## config.mk

```make
export PLATFORM = ihp-sg13g2
export DESIGN_NAME = collision_scan
export DESIGN_NICKNAME = d
export VERILOG_FILES = /design/src/rtl/collision_pkg.sv /design/src/rtl/collision_tile_check.sv /design/src/rtl/collision_scan.sv
export SDC_FILE = /design/constraint.sdc
export NUM_CORES = 1
export LEC_CHECK = 0
export BUFFER_PORTS_ARGS = -buffer_cell sg13g2_buf_2
export CORE_ASPECT_RATIO = 2
export CORE_UTILIZATION = 30
export CTS_CLUSTER_DIAMETER = 100
export DETAILED_ROUTE_END_ITERATION = 6
export GPL_TIMING_DRIVEN = 0
export MAX_ROUTING_LAYER = Metal4
export PLACE_DENSITY = 0.43
export SLEW_MARGIN = 20
export SYNTH_ARGS = -nofsm -noshare
export SYNTH_HDL_FRONTEND = slang
export SYNTH_SLANG_ARGS = --single-unit
export TNS_END_PERCENT = 20
```

## constraint.sdc

```tcl
create_clock -name clk -period 3.15 [get_ports clk]
set_input_delay 0.4725 -clock clk [delete_from_list [all_inputs] [get_ports clk]]
set_output_delay 0.4725 -clock clk [all_outputs]
set_load 0.005 [all_outputs]
```

## src/rtl/collision_pkg.sv

```systemverilog
// Shared constants and types for the multi-tile player/ground collision scanner.
package collision_pkg;

  localparam int COL_DOWN  = 0;
  localparam int COL_UP    = 1;
  localparam int COL_RIGHT = 2;
  localparam int COL_LEFT  = 3;

  typedef enum logic [1:0] {IDLE, SCAN, DONE} state_t;

  localparam int DEF_PLAYER_W = 47;
  localparam int DEF_PLAYER_H = 41;
  localparam int DEF_TILE_W   = 24 + 1;
  localparam int DEF_TILE_H   = 24;
  localparam int DEF_FOOT_L   = 20;
  localparam int DEF_FOOT_R   = 26;
  localparam int DEF_MARGIN   = 3;

  function automatic int max_int(input int a, input int b);
    return (a > b) ? a : b;
  endfunction

endpackage

```

## src/rtl/collision_tile_check.sv

```systemverilog
// Combinational per-tile side-hit evaluation; sums are widened so nothing wraps near 0.
module collision_tile_check
  import collision_pkg::*;
#(
  parameter int X_W      = 10,
  parameter int Y_W      = 9,
  parameter int PLAYER_W = DEF_PLAYER_W,
  parameter int PLAYER_H = DEF_PLAYER_H,
  parameter int TILE_W   = DEF_TILE_W,
  parameter int TILE_H   = DEF_TILE_H,
  parameter int FOOT_L   = DEF_FOOT_L,
  parameter int FOOT_R   = DEF_FOOT_R,
  parameter int MARGIN   = DEF_MARGIN
) (
  input  logic [X_W-1:0] px,
  input  logic [Y_W-1:0] py,
  input  logic [X_W-1:0] tx,
  input  logic [Y_W-1:0] ty,
  input  logic           valid,
  output logic [3:0]     hit
);

  localparam int S_W = max_int(X_W, Y_W) + 2;

  localparam logic [S_W-1:0] K_FL  = S_W'(FOOT_L);
  localparam logic [S_W-1:0] K_FR  = S_W'(FOOT_R);
  localparam logic [S_W-1:0] K_PW  = S_W'(PLAYER_W);
  localparam logic [S_W-1:0] K_PH  = S_W'(PLAYER_H);
  localparam logic [S_W-1:0] K_TW  = S_W'(TILE_W);
  localparam logic [S_W-1:0] K_TH  = S_W'(TILE_H);
  localparam logic [S_W-1:0] K_M   = S_W'(MARGIN);
  localparam logic [S_W-1:0] K_M2  = S_W'(2 * MARGIN);

  logic [S_W-1:0] pxe, pye, txe, tye;
  logic           hwin, vov;

  assign pxe = S_W'(px);
  assign pye = S_W'(py);
  assign txe = S_W'(tx);
  assign tye = S_W'(ty);

  assign hwin = (pxe + K_FL >= txe) && (pxe + K_FR <= txe + K_TW);
  assign vov  = (pye + K_PH > tye) && (pye < tye + K_TH);

  always_comb begin
    hit = 4'b0000;
    if (valid) begin
      hit[COL_DOWN]  = hwin && (tye <= pye + K_PH) && (pye + K_PH <= tye + K_M);
      hit[COL_UP]    = hwin && (tye + K_TH <= pye) && (pye <= tye + K_TH + K_M2);
      hit[COL_RIGHT] = vov && (pxe + K_PW + K_M >= txe) && (pxe + K_PW <= txe + K_M);
      hit[COL_LEFT]  = vov && (pxe + K_M >= txe + K_TW) && (pxe <= txe + K_TW + K_M);
    end
  end

endmodule

```

## src/rtl/collision_scan.sv

```systemverilog
// Frame-tick scan of a synchronous tile table, ORing per-side hits into a registered vector.
module collision_scan
  import collision_pkg::*;
#(
  parameter int NUM_TILES = 32,
  parameter int IDX_W     = 5,
  parameter int X_W       = 10,
  parameter int Y_W       = 9,
  parameter int PLAYER_W  = 47,
  parameter int PLAYER_H  = 41,
  parameter int TILE_W    = 25,
  parameter int TILE_H    = 24,
  parameter int FOOT_L    = 20,
  parameter int FOOT_R    = 26,
  parameter int MARGIN    = 3
) (
  input  logic             clk,
  input  logic             rst,
  input  logic             start,
  input  logic [X_W-1:0]   x_player,
  input  logic [Y_W-1:0]   y_player,
  output logic [IDX_W-1:0] tile_addr,
  input  logic [X_W-1:0]   tile_x,
  input  logic [Y_W-1:0]   tile_y,
  input  logic             tile_valid,
  output logic             busy,
  output logic             done,
  output logic [3:0]       is_collision,
  output logic [Y_W-1:0]   land_y
);

  localparam logic [IDX_W-1:0] LAST_IDX = IDX_W'(NUM_TILES - 1);

  state_t           state, state_nxt;
  logic             addr_vld;
  logic             data_vld_p1;
  logic [IDX_W-1:0] data_idx_p1;
  logic [X_W-1:0]   px_l;
  logic [Y_W-1:0]   py_l;
  logic [3:0]       acc_coll, acc_coll_nxt;
  logic [Y_W-1:0]   acc_land, acc_land_nxt;
  logic [3:0]       hit;
  logic             last;

  collision_tile_check #(
    .X_W(X_W), .Y_W(Y_W), .PLAYER_W(PLAYER_W), .PLAYER_H(PLAYER_H),
    .TILE_W(TILE_W), .TILE_H(TILE_H), .FOOT_L(FOOT_L), .FOOT_R(FOOT_R),
    .MARGIN(MARGIN)
  ) u_check (
    .px   (px_l),
    .py   (py_l),
    .tx   (tile_x),
    .ty   (tile_y),
    .valid(tile_valid && data_vld_p1 && (state == SCAN)),
    .hit  (hit)
  );

  assign acc_coll_nxt = acc_coll | hit;
  assign acc_land_nxt = (hit[COL_DOWN] && (tile_y < acc_land)) ? tile_y : acc_land;
  assign last         = data_vld_p1 && (data_idx_p1 == LAST_IDX);

  assign busy = (state == SCAN);
  assign done = (state == DONE);

  always_comb begin
    state_nxt = state;
    case (state)
      IDLE:    if (start) state_nxt = SCAN;
      SCAN:    if (last) state_nxt = DONE;
      DONE:    state_nxt = IDLE;
      default: state_nxt = IDLE;
    endcase
  end

  always_ff @(posedge clk) begin
    if (rst) begin
      state        <= IDLE;
      tile_addr    <= '0;
      addr_vld     <= 1'b0;
      data_vld_p1  <= 1'b0;
      acc_coll     <= '0;
      acc_land     <= '0;
      is_collision <= '0;
      land_y       <= '0;
    end else begin
      state <= state_nxt;
      case (state)
        IDLE: begin
          if (start) begin
            acc_coll    <= '0;
            acc_land    <= '1;
            tile_addr   <= '0;
            addr_vld    <= 1'b1;
            data_vld_p1 <= 1'b0;
          end
        end
        SCAN: begin
          // Table read has one cycle of latency: data seen now belongs to last cycle's address.
          data_vld_p1 <= addr_vld;
          if (addr_vld) begin
            if (tile_addr == LAST_IDX) addr_vld <= 1'b0;
            else                       tile_addr <= tile_addr + 1'b1;
          end
          if (data_vld_p1) begin
            acc_coll <= acc_coll_nxt;
            acc_land <= acc_land_nxt;
          end
          if (last) begin
            is_collision <= acc_coll_nxt;
            if (acc_coll_nxt[COL_DOWN]) land_y <= acc_land_nxt;
          end
        end
        default: begin
          addr_vld    <= 1'b0;
          data_vld_p1 <= 1'b0;
        end
      endcase
    end
  end

  // Player position and read index are pure data; no reset needed.
  always_ff @(posedge clk) begin
    data_idx_p1 <= tile_addr;
    if (state == IDLE && start) begin
      px_l <= x_player;
      py_l <= y_player;
    end
  end

endmodule
```

==> results of run 1 <==
## final cells by class
class / instances / share of cell area
clock buffer: 17 / 0.0518
tie: 59 / 0.0288
multi-input combinational: 854 / 0.561
sequential: 59 / 0.194
buffer: 104 / 0.0710
timing repair buffer: 128 / 0.0710
inverter: 54 / 0.0201
clock inverter: 5 / 0.00183
## registers in the layout, indices dropped and copies added, names as in the netlist
| signal | flops |
|---|---|
| tile_addr | 5 |
| acc_land | 9 |
| acc_coll | 4 |
| data_vld_p1 | 1 |
| is_collision | 4 |
| data_idx_p1 | 5 |
| land_y | 9 |
| px_l | 10 |
| addr_vld | 1 |
| py_l | 9 |
| state | 2 |
## power by group
part	internal, mW	total, mW	switching (mW)
clock network	0.781	1.11	0.326
registers	1.07	1.09	0.0172
logic	0.360	0.986	0.626
total	2.21	3.18	0.969
## metal layers
metal / global-route usage / vias to the layer above / share of wire
Metal1: - / 4193 / -
Metal5: - / - / 0
Metal4: 0.0348 / 0 / 0.16
Metal3: 0.0957 / 611 / 0.27
Metal2: 0.296 / 4040 / 0.57
## worst reg2reg max path: stages (launching register included)
cell and delay, ns:
dfrbpq_1 0.17, buf_4 0.10, inv_2 0.09, buf_1 0.28
a21o_2 0.16, buf_8 0.08, a221oi_1 0.08, or4_1 0.23
o21ai_1 0.09, nand4_1 0.16, a21o_1 0.16, a221oi_1 0.16
buf_2 0.13, nand4_1 0.17, buf_4 0.14, buf_2 0.11
a21o_1 0.15, nor2_2 0.17, a221oi_1 0.14
## metrics by stage
stage               instance area [um^2]  worst slack (ns)  instances
floorplan                          13000             0.882       1130
global placement                   13500           -0.0526       1179
detailed placement                 14000            -0.584       1253
CTS                                14800            0.0381       1277
global route                       14900           0.00397       1280
finish                             14900             0.215       1280
## layout by cell type, fill, tap and decap left out, types with 30 or more instances in the layout
| cell | netlist | final |
|---|---|---|
| o21ai_1 | 148 | 148 |
| buf_1 | 56 | 122 |
| nand2_1 | 121 | 119 |
| nor2_1 | 106 | 106 |
| a21oi_1 | 100 | 99 |
| buf_2 | 25 | 84 |
| dfrbpq_1 | 59 | 59 |
| tiehi | 1 | 59 |
| inv_1 | 52 | 56 |
| a22oi_1 | 43 | 43 |
| nor3_1 | 39 | 39 |
| a221oi_1 | 36 | 36 |
| a21o_1 | 33 | 33 |
| nand3_1 | 33 | 33 |
| xnor2_1 | 30 | 30 |
## what timing repair did
item | CTS | global route
resized for setup | 2 | 14
endpoints found under the hold margin | 0 | 0
pin swaps | 1 | 4
setup buffers | 2 | 3
endpoints found under the setup margin | 15 | 15
## final timing paths
kind                        startpoint                     end  slack (ns)  depth (start not counted)
max reg2reg          px_l[5]$_DFFE_PP_  land_y[0]$_SDFFE_PP0P_        0.24                         18
max                          tile_x[5]  land_y[0]$_SDFFE_PP0P_        0.21                         17
min reg2reg  tile_addr[4]$_SDFFE_PP0P_  data_idx_p1[4]$_DFF_P_        0.23                          0
min          tile_addr[4]$_SDFFE_PP0P_  data_idx_p1[4]$_DFF_P_        0.23                          0
## cells by family (layout without fill, tap and decap cells)
group | count (synthesis) | after routing | synth area share
compound gates | 365 | 365 | 0.296
xor+xnor | 37 | 37 | 0.0426
buf+inv | 158 | 308 | 0.108
flops | 59 | 59 | 0.229
mux | 20 | 20 | 0.0288
other cells | 1 | 59 | 0.000576
simple gates | 432 | 432 | 0.295
==> impl_metrics.json, run 1 <==
{
  "outcome": "finished with violations",
  "violations": "max-fanout violations",
  "via_per_inst": 6.91,
  "seq_area_um2": 2890,
  "placement_rows": 76,
  "tightest_slew_ns": 0.372,
  "power_mw": 3.18,
  "start_util": 0.304,
  "yosysWarnings": 1,
  "wl_metal2_um": 25000,
  "synth_ff_type": "dfrbpq_1",
  "io_pins": 62,
  "grt-ovfl-total": 0,
  "path_buf_inv": 5,
  "setup_viol": 0,
  "synth.avg_cell_area_um2": 11.8,
  "wl_um": 44200,
  "syn_inst": 1072,
  "htreeDepth": 4,
  "hold_buffers": 0,
  "ant_nets": 0,
  "grt_usage": 0.139,
  "area_growth_pct": 18.2,
  "irDropWorstVdd_mv": 2.81,
  "crit_type": "in -> reg",
  "drt_iter0_drc": 768,
  "crit_path_top_delay_cell": "nand2_1",
  "synth_top_cell_by_area": "dfrbpq_1",
  "worstSetupStartpointType": "input pin",
  "die-area_um2": 58400,
  "taps": 0,
  "crit_chain": "buf_8 > buf_1 > nand2_1 > a21oi_2 > xnor2_1 > a22oi_1 > or2_1 > o21ai_1 > a21o_1 > a221oi_1 > buf_2 > nand4_1 > buf_4 > buf_2 > a21o_1 > nor2_2 > a221oi_1",
  "yosys-top-cells-area": "dfrbpq_1, o21ai_1, a21oi_1, nand2_1, nor2_1",
  "rsz0062_at_grt": "false",
  "fin_crit_ns": 2.94,
  "fin_tns_setup_ns": 0,
  "ys_ff_latch": 59,
  "vias": 8844,
  "cpPeakStageDelay_ns": 0.30,
  "netlist_top_cells_count": "o21ai_1, nand2_1, nor2_1",
  "cts_buffer_depth": 2,
  "wl_metal4_um": 7060,
  "utilization": 0.359,
  "path_max_fanout": 8,
  "drive_gt1_frac": 0.116,
  "synth_cell_type_count": 38,
  "diodes": 0,
  "maxCapViolCount": 0,
  "yosys.area.top_type_share": 0.229,
  "seq_area_frac_synth": 0.229,
  "max_freq_mhz": 341,
  "period_share": 0.932,
  "required_ns": 3.22,
  "dp_hpwl_um": 37500,
  "grt_pass1_vias": 8048,
  "syn_area_um2": 12600,
  "wl_metal3_um": 12100,
  "power_density_nw_per_um2": 214,
  "coreArea_um2": 41500,
  "die_w_um": 180,
  "path_clk_slew_ns": 0.02,
  "antenna_found_initial": 0,
  "drcViolationCount": 0,
  "drv_slew": 0,
  "gp_congestion": 0.609,
  "endpoint_kind": "register",
  "fill_cells": 2883,
  "clock_skew_ns": 0.00985,
  "cts.sinks": 59,
  "power_leakage_nw": 1700,
  "max_slew_margin": 0.852,
  "numCtsBuffers": 17,
  "holdWs_ns": 0.231,
  "hold_violations": 0,
  "grt_max_degree": 17,
  "fanout_violations": 1,
  "die_y_um": 325,
  "cts_tree": "done",
  "drtPass1Iterations": 5,
  "path_delay_family": "compound AO/OA/AOI/OAI gates",
  "multi_input_area_um2": 8360,
  "wl_per_cell_um": 34.5,
  "hold_path_class": "reg -> reg",
  "cts_root_buffer": "buf_16",
  "insertion_delay_ns": 0.22,
  "grt_pass1_wl_um": 63200,
  "arrival_ns": 3.00,
  "yosysMostFrequentCell": "o21ai_1",
  "layout.nets": 1319,
  "portBuffers": 49
}
No activity file was read; power rests on OpenSTA's default activity.
==> run 2: changes to the inputs <==
Clock period 3.15 ns to 3 ns, I/O delays scaled along.
==> impl_metrics.json, run 2 (synthesis gave the netlist of run 1 again) <==
{
  "start_util": 0.304,
  "fin_tns_setup_ns": 0,
  "placement_rows": 76,
  "max_slew_margin": 0.842,
  "top_register": "px_l",
  "portBuffers": 49,
  "crit_type": "in -> reg",
  "diodes": 0,
  "antenna_found_initial": 0,
  "drcViolationCount": 0,
  "clock_power_share": 0.348,
  "power_mw": 3.35,
  "p_sw_mw": 1.02,
  "r2r_cells": 20,
  "worstHoldPathCells": 0,
  "grt_max_degree": 17,
  "layout.nets": 1323,
  "grt_pass1_wl_um": 63200,
  "violations": "max-fanout violations",
  "dp_hpwl_um": 37500,
  "arrival_ns": 2.90,
  "hold_path_class": "reg -> reg",
  "fin_crit_ns": 2.82,
  "rrSetupSlack_ns": 0.20,
  "wl_um": 44200,
  "drt_iter0_drc": 764,
  "ant_nets": 0,
  "area_growth_pct": 19.3,
  "drv_slew": 0,
  "irDropWorstVdd_mv": 2.94,
  "cts.sinks": 59,
  "whs_endpoint": "data_idx_p1[4]$_DFF_P_",
  "tightest_slew_ns": 0.395,
  "gp_congestion": 0.609,
  "die-area_um2": 58400,
  "fin_ws_ns": 0.180,
  "holdWs_ns": 0.231,
  "die_w_um": 180,
  "cts_root_buffer": "buf_16",
  "endpoint_kind": "register",
  "maxCapViolCount": 0,
  "numCtsBuffers": 17,
  "insertion_delay_ns": 0.22,
  "vias": 8909,
  "p_seq_frac": 0.340,
  "fill_cells": 2878,
  "drtPass1Iterations": 5,
  "required_ns": 3.08,
  "crit_start": "tile_x[3]",
  "worstHoldStart": "tile_addr[4]$_SDFFE_PP0P_",
  "largest_register_ff_count": 10,
  "die_y_um": 325,
  "taps": 0,
  "power_density_nw_per_um2": 223,
  "final_cell_mix": "o21ai_1, buf_1, nand2_1",
  "place_ws_ns": -0.712,
  "grt-ovfl-total": 0,
  "path_clk_slew_ns": 0.02,
  "clock_skew_ns": 0.0103,
  "path_max_fanout": 8,
  "internal_power_mw": 2.33,
  "hold_buffers": 0,
  "worstSetupStartpointType": "input pin",
  "layout_commonest_cell": "o21ai_1",
  "hold_violations": 0,
  "coreArea_um2": 41500,
  "grt_usage": 0.139,
  "period_share": 0.940,
  "io_pins": 62,
  "power_leakage_nw": 1700,
  "outcome": "finished with violations",
  "fanout_violations": 1,
  "cts_buffer_depth": 2,
  "grt_pass1_vias": 8056,
  "wl_per_cell_um": 34.4,
  "rr_startpoint": "px_l[1]$_DFFE_PP_",
  "cts_tree": "done",
  "setup_viol": 0,
  "timing.rr.end": "land_y[5]$_SDFFE_PP0P_",
  "max_freq_mhz": 355,
  "rsz0062_at_grt": "false",
  "p_sw_frac": 0.305,
  "via_per_inst": 6.94,
  "drive_gt1_frac": 0.127,
  "share_comb_of_total_power": 0.312,
  "htreeDepth": 4
}
run 2: changes by cell type in the layout (fill, tap and decap cells not counted):
cell	delta
buf_8	+5
nand2_1	-3
a21oi_2	+1
nand2_2	+3
buf_1	-6
buf_2	+5
a21oi_1	-1
run 2: critical path: stages:
cell and delay [ns]:
buf_2 0.07, buf_2 0.10, buf_2 0.15, buf_1 0.16, buf_2 0.17, a221oi_1 0.20
a21o_1 0.12, nand4_1 0.15, a21o_1 0.16, a221oi_1 0.14, buf_2 0.14, nand4_1 0.17
buf_4 0.14, buf_1 0.15, a21o_1 0.17, nor2_2 0.07, buf_8 0.09, a221oi_1 0.08
run 2: power groups by stage:
stage | logic, mW | clock network (mW) | registers [mW]
6_report | 1.04 | 1.17 | 1.14
5_1_grt | 1.15 | 1.22 | 1.14
4_1_cts | 1.03 | 1.19 | 1.14
3_3_place_gp | 0.957 | 0 | 1.15
3_5_place_dp | 1.02 | 0 | 1.15
2_1_floorplan | 0.688 | 0 | 1.14
run 2: cell type report:
class / instances / area, um^2 / area share
multi-input combinational: 854 / 8380 / 0.557
sequential: 59 / 2890 / 0.192
timing repair buffer: 132 / 1170 / 0.0776
buffer: 104 / 1070 / 0.0711
clock buffer: 17 / 771 / 0.0513
tie: 59 / 428 / 0.0285
inverter: 54 / 299 / 0.0199
clock inverter: 5 / 27.2 / 0.00181
run 2: worst max path at each step:
stage | to | slack, ns | depth (start not counted)
floorplan | acc_land[6]$_SDFFE_PP0P_ | 0.75 | 16
global placement | land_y[0]$_SDFFE_PP0P_ | -0.18 | 16
detailed placement | land_y[0]$_SDFFE_PP0P_ | -0.71 | 19
CTS | land_y[2]$_SDFFE_PP0P_ | 0.02 | 20
global route | land_y[5]$_SDFFE_PP0P_ | 0.003 | 20
finish | land_y[5]$_SDFFE_PP0P_ | 0.18 | 18
run 2: repair_timing:
action	in CTS	in global routing
setup buffers	4	5
pin swaps	4	11
resized for setup	10	25
setup endpoints to repair	16	15
run 2: through the flow:
stage | cell area [um^2] | std cells | util
floorplan | 13000 | 1130 | -
global placement | 13500 | 1179 | 0.324
detailed placement | 14000 | 1253 | 0.337
CTS | 14900 | 1279 | 0.358
global route | 15000 | 1284 | 0.362
finish | 15000 | 1284 | 0.362
run 2: layer usage:
metal	wire, um	vias to the layer above	track usage
Metal5	0	-	-
Metal4	7380	0	0.0345
Metal3	12100	613	0.0960
Metal2	24700	4099	0.296
Metal1	-	4197	-
==> run 3: changes to the inputs <==
--- a/config.mk
+++ b/config.mk
@@ -14,3 +14,3 @@
 export MAX_ROUTING_LAYER = Metal4
-export PLACE_DENSITY = 0.43
+export PLACE_DENSITY = 0.45
 export SLEW_MARGIN = 20
@@ -19,2 +19 @@
 export SYNTH_SLANG_ARGS = --single-unit
-export TNS_END_PERCENT = 20
==> constraint.sdc (replaced) <==
create_clock -name clk -period 2.5 [get_ports clk]
set_input_delay 0.5 -clock clk [delete_from_list [all_inputs] [get_ports clk]]
set_output_delay 0.5 -clock clk [all_outputs]
set_load 0.005 [all_outputs]
==> impl_metrics.json, run 3 (synthesis gave the netlist of run 1 again) <==
{
  "worstSetupStartpointType": "input pin",
  "period_share": 1.06,
  "rr_startpoint": "px_l[0]$_DFFE_PP_",
  "grt_pass1_vias": 8075,
  "tightest_slew_ns": 0.414,
  "violations": "max-fanout violations, negative setup slack",
  "vias": 9037,
  "max_freq_mhz": 376,
  "power_density_nw_per_um2": 260,
  "setup_viol": 18,
  "outcome": "finished with violations",
  "area_growth_pct": 24.9,
  "fin_area_um2": 15700,
  "grt_max_degree": 17,
  "wl_um": 43800,
  "worstHoldStart": "tile_addr[4]$_SDFFE_PP0P_",
  "cts_tree": "done",
  "crit_top_cell": "a221oi_1",
  "drtPass1Iterations": 5,
  "insertion_delay_ns": 0.23,
  "coreArea_um2": 41500,
  "htreeDepth": 4,
  "drcViolationCount": 0,
  "antenna_found_initial": 0,
  "fanout_violations": 1,
  "endpoint_kind": "register",
  "die_w_um": 180,
  "layout_commonest_cell": "o21ai_1",
  "diodes": 0,
  "hold_violations": 0,
  "grt-ovfl-total": 0,
  "crit_chain": "buf_2 > inv_1 > buf_1 > buf_2 > a221oi_1 > a21oi_1 > a221oi_1 > o21ai_1 > a221oi_1 > or4_1 > a221oi_1 > buf_2 > nand4_1 > buf_4 > buf_8 > a21o_2 > nor2_2 > buf_2 > a221oi_1",
  "grt_pass1_wl_um": 62900,
  "layout.nets": 1364,
  "die_y_um": 325,
  "largest_register_ff_count": 10,
  "clock_skew_ns": 0.0187,
  "taps": 0,
  "numCtsBuffers": 17,
  "crit_start": "tile_x[3]",
  "cts_root_buffer": "buf_16",
  "rrSetupSlack_ns": -0.06,
  "fin_crit_ns": 2.66,
  "drive_gt1_frac": 0.163,
  "die-area_um2": 58400,
  "power_mw": 4.09,
  "wl_per_cell_um": 33.1,
  "cpPeakStageDelay_ns": 0.20,
  "path_clk_slew_ns": 0.02,
  "wl_metal3_um": 12300,
  "maxCapViolCount": 0,
  "fill_cells": 2866,
  "hold_path_class": "reg -> reg",
  "final_cell_mix": "o21ai_1, buf_1, nand2_1",
  "portBuffers": 49,
  "power_leakage_nw": 1670,
  "required_ns": 2.58,
  "gp_congestion": 0.600,
  "ant_nets": 0,
  "drv_slew": 0,
  "max_slew_margin": 0.835,
  "crit_path_top_delay_cell": "or4_1",
  "start_util": 0.304,
  "crit_type": "in -> reg",
  "placed_area_um2": 14000,
  "utilization": 0.379,
  "fin_ws_ns": -0.162,
  "placement_rows": 76,
  "io_pins": 62,
  "via_per_inst": 6.82,
  "wl_metal4_um": 7020,
  "drt_iter0_drc": 724,
  "rsz0062_at_grt": "true",
  "grt_usage": 0.137,
  "path_max_fanout": 8,
  "irDropWorstVdd_mv": 3.88,
  "wl_metal2_um": 24500,
  "dp_hpwl_um": 36700,
  "arrival_ns": 2.74,
  "cts.sinks": 59,
  "cts_buffer_depth": 2,
  "top_register": "px_l",
  "holdWs_ns": 0.229
}
## run 3: final timing paths
| path | end | cells after the start |
|---|---|---|
| max | land_y[5]$_SDFFE_PP0P_ | 19 |
| min | data_idx_p1[4]$_DFF_P_ | 0 |
| max reg2reg | land_y[5]$_SDFFE_PP0P_ | 18 |
| min reg2reg | data_idx_p1[4]$_DFF_P_ | 0 |
## run 3: critical path: cells and delay by family
kind / cells / cell delay (ns)
AOI/OAI and AO/OA: 8 / 0.86
and+or+nand+nor: 3 / 0.46
buffers and inverters: 8 / 0.92
## run 3: repair_timing
item                                    4_1_cts  5_1_grt
pin swaps                                    25       35
hold buffers                                  0        0
resized for setup                            63       49
setup buffers                                25       29
endpoints found under the setup margin       26       26
## run 3: area by class of cell
type	instances	area, um^2	area share
clock buffer	17	771	0.0490
inverter	54	310	0.0197
clock inverter	5	27.2	0.00173
timing repair buffer	176	1760	0.112
buffer	101	1070	0.0679
sequential	59	2900	0.184
tie	59	428	0.0272
multi-input combinational	854	8480	0.538
## run 3: where the power goes
group	switching (mW)	internal (mW)
clock network	0.409	0.985
registers	0.0230	1.35
logic	0.805	0.514
total	1.24	2.85
## run 3: routing by layer
metal   share of wire  global-route usage
Metal3           0.28              0.0977
Metal5              0                   -
Metal4           0.16              0.0238
Metal2           0.56               0.297
## run 3: per-stage QoR
stage / setup TNS, ns / instances / worst slack, ns
after floorplan: 0 / 1130 / 0.204
after global placement: -14.23 / 1179 / -0.768
after detailed placement: -22.38 / 1253 / -1.19
after CTS: -1.63 / 1299 / -0.148
after global routing: -3.81 / 1325 / -0.260
final: -2.24 / 1325 / -0.162
